--- src/rtl/noc_ring_route_unit.sv ---
`default_nettype none
// ============================================================================
// Module   : noc_ring_route_unit
// Brief    : Ring NoC route slice: shortest-path LOCAL/CW/CCW steering of
//            ingress flits plus an independent registered egress stage.
//            Optional macro ROUTE_STATS_EN adds saturating traffic counters.
// Revision : 1.0 - initial release
// ============================================================================
module noc_ring_route_unit #(
  parameter int WIDTH       = 11,
  parameter int NUM_ROUTERS = 8,
  parameter int ID_W        = 3,
  parameter int ID_LSB      = 1,
  parameter int SOURCE_ID   = 2
) (
  input  logic             clk,
  input  logic             rst_n,
  input  logic             in_valid,
  output logic             in_ready,
  input  logic [WIDTH-1:0] in_data,
  output logic [2:0]       rt_valid,
  input  logic [2:0]       rt_ready,
  output logic [WIDTH-1:0] rt_data,
  input  logic             arb_valid,
  output logic             arb_ready,
  input  logic [WIDTH-1:0] arb_data,
  output logic             eg_valid,
  input  logic             eg_ready,
  output logic [WIDTH-1:0] eg_data,
`ifdef ROUTE_STATS_EN
  output logic [15:0]      stat_local,
  output logic [15:0]      stat_cw,
  output logic [15:0]      stat_ccw,
  output logic [15:0]      stat_drop,
`endif
  output logic             err_illegal
);

  localparam int DW = ID_W + 1;
  localparam logic [DW-1:0] c_NR   = DW'(NUM_ROUTERS);
  localparam logic [DW-1:0] c_SRC  = DW'(SOURCE_ID);
  localparam logic [DW-1:0] c_HALF = DW'(NUM_ROUTERS / 2);

  typedef enum logic [0:0] {ST_EMPTY = 1'b0, ST_FULL = 1'b1} state_t;

  state_t           r_rt_st;
  state_t           r_eg_st;
  logic             r_live;
  logic [2:0]       r_rt_valid;
  logic [WIDTH-1:0] r_rt_data;
  logic             r_err;
  logic             r_eg_valid;
  logic [WIDTH-1:0] r_eg_data;

  logic [DW-1:0]    w_dest;
  logic [DW-1:0]    w_dist;
  logic             w_illegal;
  logic [2:0]       w_dir;
  logic [2:0]       w_drain_vec;
  logic             w_rt_drain;
  logic             w_in_fire;
  logic             w_arb_fire;

  // Dest widened by one bit so dest+NUM_ROUTERS cannot wrap before the compare.
  assign w_dest    = {1'b0, in_data[ID_LSB +: ID_W]};
  assign w_illegal = (w_dest >= c_NR);
  assign w_dist    = (w_dest >= c_SRC) ? (w_dest - c_SRC) : (w_dest + c_NR - c_SRC);
  assign w_dir     = (w_dist == '0)     ? 3'b001 :
                     (w_dist <= c_HALF) ? 3'b010 : 3'b100;

  // rt_valid is one-hot when full, so any matching ready bit is a drain.
  assign w_drain_vec = r_rt_valid & rt_ready;
  assign w_rt_drain  = |w_drain_vec;
  assign in_ready    = r_live & ((r_rt_st == ST_EMPTY) | w_rt_drain);
  assign w_in_fire   = in_valid & in_ready;
  assign arb_ready   = r_live & ((r_eg_st == ST_EMPTY) | eg_ready);
  assign w_arb_fire  = arb_valid & arb_ready;

  assign rt_valid    = r_rt_valid;
  assign rt_data     = r_rt_data;
  assign err_illegal = r_err;
  assign eg_valid    = r_eg_valid;
  assign eg_data     = r_eg_data;

  always_ff @(posedge clk or negedge rst_n) begin
    if (!rst_n) r_live <= 1'b0;
    else        r_live <= 1'b1;
  end

  always_ff @(posedge clk or negedge rst_n) begin
    if (!rst_n) begin
      r_rt_st    <= ST_EMPTY;
      r_rt_valid <= '0;
      r_rt_data  <= '0;
      r_err      <= 1'b0;
    end else begin
      r_err <= w_in_fire & w_illegal;
      case (r_rt_st)
        ST_EMPTY: begin
          if (w_in_fire && !w_illegal) begin
            r_rt_st    <= ST_FULL;
            r_rt_valid <= w_dir;
            r_rt_data  <= in_data;
          end
        end
        ST_FULL: begin
          if (w_in_fire && !w_illegal) begin
            r_rt_valid <= w_dir;
            r_rt_data  <= in_data;
          end else if (w_rt_drain) begin
            r_rt_st    <= ST_EMPTY;
            r_rt_valid <= '0;
          end
        end
      endcase
    end
  end

  always_ff @(posedge clk or negedge rst_n) begin
    if (!rst_n) begin
      r_eg_st    <= ST_EMPTY;
      r_eg_valid <= 1'b0;
      r_eg_data  <= '0;
    end else begin
      case (r_eg_st)
        ST_EMPTY: begin
          if (w_arb_fire) begin
            r_eg_st    <= ST_FULL;
            r_eg_valid <= 1'b1;
            r_eg_data  <= arb_data;
          end
        end
        ST_FULL: begin
          if (w_arb_fire) begin
            r_eg_data  <= arb_data;
          end else if (eg_ready) begin
            r_eg_st    <= ST_EMPTY;
            r_eg_valid <= 1'b0;
          end
        end
      endcase
    end
  end

`ifdef ROUTE_STATS_EN
  function automatic logic [15:0] sat_inc(input logic [15:0] v, input logic en);
    return (en && v != 16'hFFFF) ? v + 16'd1 : v;
  endfunction

  always_ff @(posedge clk or negedge rst_n) begin
    if (!rst_n) begin
      stat_local <= '0;
      stat_cw    <= '0;
      stat_ccw   <= '0;
      stat_drop  <= '0;
    end else begin
      stat_local <= sat_inc(stat_local, w_drain_vec[0]);
      stat_cw    <= sat_inc(stat_cw,    w_drain_vec[1]);
      stat_ccw   <= sat_inc(stat_ccw,   w_drain_vec[2]);
      stat_drop  <= sat_inc(stat_drop,  w_in_fire & w_illegal);
    end
  end
`endif

endmodule
`default_nettype wire
--- config.mk ---
export PLATFORM = asap7
export DESIGN_NAME = noc_ring_route_unit
export DESIGN_NICKNAME = d
export VERILOG_FILES = /design/src/rtl/noc_ring_route_unit.sv
export SDC_FILE = /design/constraint.sdc
export NUM_CORES = 1
export LEC_CHECK = 0
export BUFFER_PORTS_ARGS = -buffer_cell BUFx4_ASAP7_75t_R
export CORE_MARGIN = 3
export CORE_UTILIZATION = 42
export CORNER = BC
export CTS_BUF_LIST = BUFx8_ASAP7_75t_R BUFx16f_ASAP7_75t_R
export CTS_CLUSTER_DIAMETER = 40
export DETAILED_ROUTE_END_ITERATION = 10
export GPL_TIMING_DRIVEN = 0
export PLACE_DENSITY = 0.71
export SYNTH_ARGS = -nofsm -noshare
export SYNTH_HDL_FRONTEND = slang
export SYNTH_SLANG_ARGS = --single-unit
--- constraint.sdc ---
# times in ps, capacitances in fF
create_clock -name clk -period 290 [get_ports clk]
set_input_delay 29 -clock clk [delete_from_list [all_inputs] [get_ports clk]]
set_output_delay 29 -clock clk [all_outputs]
set_load 1 [all_outputs]
; Yosys cells after proc, flatten, opt, wreduce, memory -nomap -nowiden
; Index checks and enable logic that the tools add are counted.
; Widths: inputs -> output; s select.
[word_totals]
reg_bits = 30
[op_classes]
n_reduce_logical = 6
order_cmp = 3
n_addsub = 3
eq_ne = 5
mux = 21
n_bitwise = 10
[ops]
columns = cell, count
row1 = $mux 11, 2
row2 = $mux 3, 5
row3 = $mux 1, 9
row4 = $ne 2x2->1 const B, 3
row5 = $pmux 1 s2, 3
row6 = $pmux 3 s2, 1
row7 = $and 1x1->1, 5
row8 = $add 3x4->4 const B, 1
row9 = $ge 3x4->1 const B, 1
row10 = $le 4x3->1 const B, 1
row11 = $logic_not 4->1, 1
row12 = $mux 4, 1
row13 = $sub 3x2->4 const B, 1
row14 = $sub 4x2->4 const B, 1
row15 = $and 3x3->3, 1
row16 = $ge 3x2->1 const B, 1
row17 = $ne 3x1->1 const B, 1
row18 = $reduce_and 3->1, 1
row19 = $reduce_or 3->1, 1
row20 = $ne 2x1->1 const B, 1
row21 = $not 1->1, 2
row22 = $or 1x1->1, 2
row23 = $reduce_and 2->1, 1
row24 = $logic_and 1x1->1, 1
row25 = $logic_not 1->1, 1

; Depth between registers and ports, before layout
; Gate-level depths: netlist (run 1).
[logic_depth]
depth_word = 8
depth_mapped = 5
depth_no_buf = 4

; Worst setup path after synthesis (run 1)
; OpenSTA, ideal clock, no wires.
[synth_timing]
path_kind = reg2reg
start = register r_live
end = register r_rt_data[0], in the netlist rt_data[0]
stages_incl_launch_ff = 6
arrival_time_ps = 145.1
path_slack_ps = 130.3
path_buffers = 1
required_time_ps = 275.4
period_less_slack_ps = 159.7
cell_sequence = DFFASRHQNx1 INVx1 NAND2x1 BUFx3 AO211x2 OA21x2
[synth_via]
elab_chain_len = 3
[synth_rtl]
columns = item, line_no
row1 = "start, declared", 48  ; logic r_live;
row2 = "start signal, assigned", 86  ; if (!rst_n) r_live <= 1'b0;
row3 = "start signal, assigned", 87  ; else r_live <= 1'b1;
row4 = $and 1x1->1, 74  ; assign in_ready = r_live & ((r_rt_st == ST_EMPTY) | w_rt_drain);
row5 = $and 1x1->1, 75  ; assign w_in_fire = in_valid & in_ready;
row6 = $logic_and 1x1->1, "100, 107"
row7 = "end signal, assigned", 103  ; r_rt_data <= in_data;
row8 = "end signal, assigned", 109  ; r_rt_data <= in_data;
row9 = "end, declared", 50  ; logic [WIDTH-1:0] r_rt_data;
; No other way between the ends.
; A chain may end at the register's enable or synchronous reset.

; Worst setup path after layout (run 1)
[layout_timing]
start = register r_rt_valid[0], in the netlist rt_valid[0]
end = output in_ready
[layout_via]
elab_chain_len = 4
[layout_rtl]
columns = item, line_no
row1 = "start, declared", 49  ; logic [2:0] r_rt_valid;
row2 = "start signal, assigned", 102  ; r_rt_valid <= w_dir;
row3 = "start signal, assigned", 108  ; r_rt_valid <= w_dir;
row4 = $and 3x3->3, 72  ; assign w_drain_vec = r_rt_valid & rt_ready;
row5 = $reduce_or 3->1, 73  ; assign w_rt_drain = |w_drain_vec;
row6 = $or 1x1->1, 74
row7 = $and 1x1->1, 74
row8 = "end, declared", 19  ; output logic in_ready,
; No other way between the ends.

==> results of run 1 <==
worst paths after layout:
check / end / slack, ps / depth (start not counted) / start
worst max-delay path: in_ready / 78 / 5 / rt_valid[0]$_DFFE_PN0P_
worst min-delay path: rt_valid[0]$_DFFE_PN0P_ / 1 / 1 / rst_n
worst max register to register: rt_data[1]$_DFFE_PN0P_ / 118 / 5 / r_live$_DFF_PN0_
worst min register to register: rt_valid[2]$_DFFE_PN0P_ / 44 / 1 / rt_valid[2]$_DFFE_PN0P_
max in group asynchronous: rt_data[5]$_DFFE_PN0P_ / 271 / 1 / rst_n
min in group clk: eg_data[10]$_DFFE_PN0P_ / 12 / 2 / arb_data[10]
per-layer routing:
metal,routed length [um],vias to the layer above
M7,0,-
M6,0,0
M5,85,0
M4,70,45
M3,241,93
M2,158,815
M1,-,591
worst max-delay path, delay by kind of cell, from the launching register on:
family                 cells  cell delay, ps
DFF                        1              51
AOI/OAI and AO/OA          2              40
buffers and inverters      3              52
report_power, final:
part / switching [W] / leakage, nW / internal (W)
registers: 0.0000222 / 3.41 / 0.000205
clock network: 0.0000564 / 0.978 / 0.0000957
logic: 0.000124 / 10.9 / 0.000162
total: 0.000203 / 15.3 / 0.000463
cells in the mapped netlist, drive strengths merged:
library cell,n
INV,31
DFFASRHQN,29
OA21,15
AO21,12
AO211,11
AND2,10
BUF,7
AOI21,3
NOR2,3
AND3,2
AOI22,2
OAI22,2
OR2,2
OR3,2
AO22,1
AO32,1
NAND2,1
TIEHI,1
TIELO,1
kinds of logic (layout without fill, tap and decap cells):
logic type / after synthesis / count (layout) / share of synthesized area
AOI/OAI and AO/OA: 47 / 47 / 0.296
buffers and inverters: 38 / 103 / 0.104
DFF: 29 / 29 / 0.514
and+or+nand+nor: 20 / 20 / 0.0817
other: 2 / 31 / 0.00409
per-stage QoR:
stage               std cells  setup WS (ps)  instance area [sq um]  power (W)  hold slack (ps)
floorplan                 165            130                   22.7   0.000398             12.1
global placement          272            120                   29.9   0.000517             39.8
detailed placement        272            118                   29.9   0.000521             39.1
CTS                       280           79.4                   31.1   0.000673             3.52
global route              280           73.1                   31.1   0.000691             1.34
finish                    280           78.1                   31.1   0.000666             1.32
layout make-up:
class / count / area share
clock buffers: 6 / 0.0337
plain buffers: 7 / 0.0234
multi-input cells: 67 / 0.260
repair buffers: 57 / 0.187
clock inverters: 2 / 0.00375
well taps: 50 / 0.0469
flip-flops and latches: 29 / 0.353
tie cells: 31 / 0.0436
inverters: 31 / 0.0483
sequential cells by signal, indices dropped and copies added, names as in the netlist:
signal,cells
rt_valid,3
eg_data,11
r_live,1
eg_valid,1
r_eg_st,1
r_rt_st,1
rt_data,11
==> impl_metrics.tcl, run 1 <==
set metrics [dict create \
    regArea_sq_um 11.0 \
    utilization 0.652 \
    yosys_register_bits 29 \
    antenna_left 0 \
    leakage_nw 15.3 \
    final_common_cell "BUFx4" \
    critPathMaxFanout 10 \
    initial_core_util 0.448 \
    ir_drop_mv 4.54 \
    crit_chain "INVx4, AOI22x1, BUFx6f, AOI21x1, BUFx4" \
    grt_setup_unrepaired "no" \
    finalSetupTns_ps 0 \
    timing.fmax_ghz 4.72 \
    setup.worst_path.end_class "output pin" \
    std_cell_rows 25 \
    cts_tree "done" \
    clock_path_buffers 2 \
    drive_above_1_share 0.491 \
    clkLatencyLatePin_ps 35 \
    die_h_um 13.1 \
    drtPass1Iterations 4 \
    io_buffers 57 \
    yosys-top-cells-area "DFFASRHQNx1, AO211x2, OA21x2, INVx1, AO21x1" \
    numCtsBuffers 5 \
    synthesis.area_sq_um 21.4 \
    setup_viol 0 \
    crit_type "reg2out" \
    status "complete, no violations" \
    cts_hold_buffers 0 \
    diodes 0 \
    n_fill_cell 261 \
    syn2layout_area_growth_pct 45.4 \
    synth_top_area_frac 0.514 \
    slowest_stage "DFFASRHQNx1" \
    core_sq_um 47.7 \
    clk_transition_reported_paths_ps 10 \
    wirelength_um 555 \
    finalMaxSlewViolations 0 \
    routabilityCongestion 0.532 \
    first_iter_violations 34 \
    multiInputGateArea_sq_um 8.09 \
    dp_hpwl_um 471 \
    slew_headroom 0.806 \
    ys_seq_area_frac 0.514 \
    grt_busiest_layer "M3" \
    ctsResizeCount 0 \
    fin_skew_ps 1.67 \
    yosysWarnings 1 \
    worst_pin_slew_ps 62.2 \
    postCtsSetupBuffers 0 \
    synthCells 136 \
    hp-class "in2async" \
    min_period_over_period 0.731 \
    syn_area_per_cell_sq_um 0.157 \
    grt_overflow_total 0 \
    vias 1544 \
    nets 259 \
    cts-root-buf "BUFx8" \
    grt_usage 0.0406 \
    cp.arrival_ps 183 \
    finalHoldViolations 0 \
    htree_levels 2 \
    die_area_sq_um 173 \
    m4_usage 0.0295 \
    drc_errors 0 \
    avgViaCountPerCell 5.51 \
    grt_max_degree 30 \
    io_pins 59 \
    synth_cell_types 26 \
    grt_pass1_wl_um 885 \
    period_needed_ps 212 \
    m3_usage 0.0747 \
    max-cap-violations 0 \
    final_cell_mix "BUFx4, TIEHIx1, INVx1, DFFASRHQNx1, OA21x2" \
    clkSinkCount 29 \
    drt-wirelength-per-cell_um 1.98 \
    yosys.area.top_type "DFFASRHQNx1" \
    startpoint_type "flip-flop" \
    power_density_nw_per_um2 21400 \
    die_w_um 13.1 \
    slowest_delay_ps 51 \
    use_m2 0.0618 \
    required_ps 261 \
    grt_pass1_vias 1605 \
]
Power figures use the tool's default switching activity.
==> run 2, diff against run 1 <==
clock period = 200 ps   (was 290 ps; I/O delays follow)
==> impl_metrics.tcl, run 2 (same netlist as run 1, synthesis figures left out) <==
set metrics [dict create \
    status "complete, no violations" \
    worst_pin_slew_ps 63.7 \
    drc_errors 0 \
    cts_tree "done" \
    numCtsBuffers 5 \
    clkLatencyLatePin_ps 35 \
    io_pins 59 \
    leakage_nw 15.7 \
    die_area_sq_um 173 \
    syn2layout_area_growth_pct 47.3 \
    drive_above_1_share 0.502 \
    required_ps 180 \
    ctsResizeCount 0 \
    grt_max_degree 30 \
    critPathMaxFanout 10 \
    clkSinkCount 29 \
    initial_core_util 0.448 \
    setup.worst_path.end_class "output pin" \
    first_iter_violations 37 \
    nets 264 \
    avgViaCountPerCell 5.51 \
    grt_usage 0.0409 \
    grt_pass1_vias 1619 \
    crit_type "reg2out" \
    finalMaxSlewViolations 0 \
    ir_drop_mv 7.20 \
    grt_busiest_layer "M3" \
    finalHoldWorstSlack_ps 2.78 \
    grt_overflow_total 0 \
    setup_viol 0 \
    diodes 0 \
    clk_transition_reported_paths_ps 11 \
    antenna_left 0 \
    utilization 0.660 \
    stdcell_area_sq_um 31.5 \
    htree_levels 2 \
    m3_usage 0.0757 \
    final_cell_mix "BUFx4, TIEHIx1, INVx1, DFFASRHQNx1, OA21x2" \
    use_m2 0.0627 \
    max-cap-violations 0 \
    timing.fmax_ghz 5.43 \
    power_w 0.000988 \
    die_w_um 13.1 \
    min_period_over_period 0.922 \
    vias 1571 \
    clock_path_buffers 2 \
    grt_setup_unrepaired "no" \
    routabilityCongestion 0.532 \
    core_sq_um 47.7 \
    die_h_um 13.1 \
    startpoint_type "flip-flop" \
    placed_area_sq_um 29.9 \
    period_needed_ps 184 \
    slew_headroom 0.801 \
    n_fill_cell 260 \
    std_cell_rows 25 \
    fin_skew_ps 1.56 \
    io_buffers 57 \
    cts-root-buf "BUFx8" \
    finalSetupTns_ps 0 \
    finalHoldViolations 0 \
    wirelength_um 562 \
    grt_pass1_wl_um 892 \
    final_common_cell "BUFx4" \
    hp-class "in2reg" \
    power_density_nw_per_um2 31300 \
    drtPass1Iterations 4 \
    drt-wirelength-per-cell_um 1.97 \
    dp_hpwl_um 471 \
    cp.arrival_ps 164 \
    m4_usage 0.0295 \
]
-- run 2: changes by cell type in the layout (fill, tap and decap cells not counted), sizes merged --
cell  before  now
BUF       70   75
-- run 2: timing repair --
| item | in CTS | in global routing |
|---|---|---|
| hold buffers | 1 | 0 |
| hold endpoints to repair | 29 | 0 |
| cloned | 0 | 0 |
| pin swaps | 1 | 1 |
| endpoints found under the setup margin | 1 | 1 |
| setup buffers | 1 | 3 |
-- run 2: final cells by class --
cell class	count	area, sq um	share of cell area
inverters	31	1.50	0.0476
flip-flops and latches	29	11.0	0.349
tie cells	31	1.36	0.0430
multi-input cells	67	8.09	0.257
clock inverters	2	0.117	0.00370
well taps	50	1.46	0.0462
clock buffers	6	1.05	0.0333
plain buffers	7	0.729	0.0231
repair buffers	62	6.24	0.198
-- run 2: final timing paths --
kind                                          from                      end  slack (ps)  cells past startpoint
setup / recovery           rt_valid[2]$_DFFE_PN0P_                 in_ready          16                      5
hold / removal                        arb_data[10]  eg_data[10]$_DFFE_PN0P_           3                      2
setup reg to reg                  r_live$_DFF_PN0_   rt_data[1]$_DFFE_PN0P_          28                      5
hold reg to reg            rt_valid[2]$_DFFE_PN0P_  rt_valid[2]$_DFFE_PN0P_          44                      1
max in group asynchronous                    rst_n   rt_data[5]$_DFFE_PN0P_         178                      2
min in group asynchronous                    rst_n  rt_valid[0]$_DFFE_PN0P_           3                      2
-- run 2: layer usage --
layer  routed length [um]  up-vias
M1                      -      601
M2                    157      824
M3                    248      101
M4                     72       45
M5                     84        0
M6                      0        0
M7                      0        -
-- run 2: power by group --
| part | internal, W | switching, W |
|---|---|---|
| clock | 0.000139 | 0.0000821 |
| sequential | 0.000297 | 0.0000323 |
| combinational | 0.000253 | 0.000185 |
-- run 2: through the flow --
stage          setup slack [ps]  std cells
2_1_floorplan              40.3        165
3_3_place_gp               32.6        272
3_5_place_dp               30.9        272
4_1_cts                    1.83        282
5_1_grt                    10.9        285
6_report                   15.7        285
-- run 2: worst max-delay path, stage by stage (launching register included) --
cell         delay (ps)
DFFASRHQNx1          49
INVx3                 7
AOI21x1              18
BUFx4f               25
AOI21x1               8
BUFx4                20
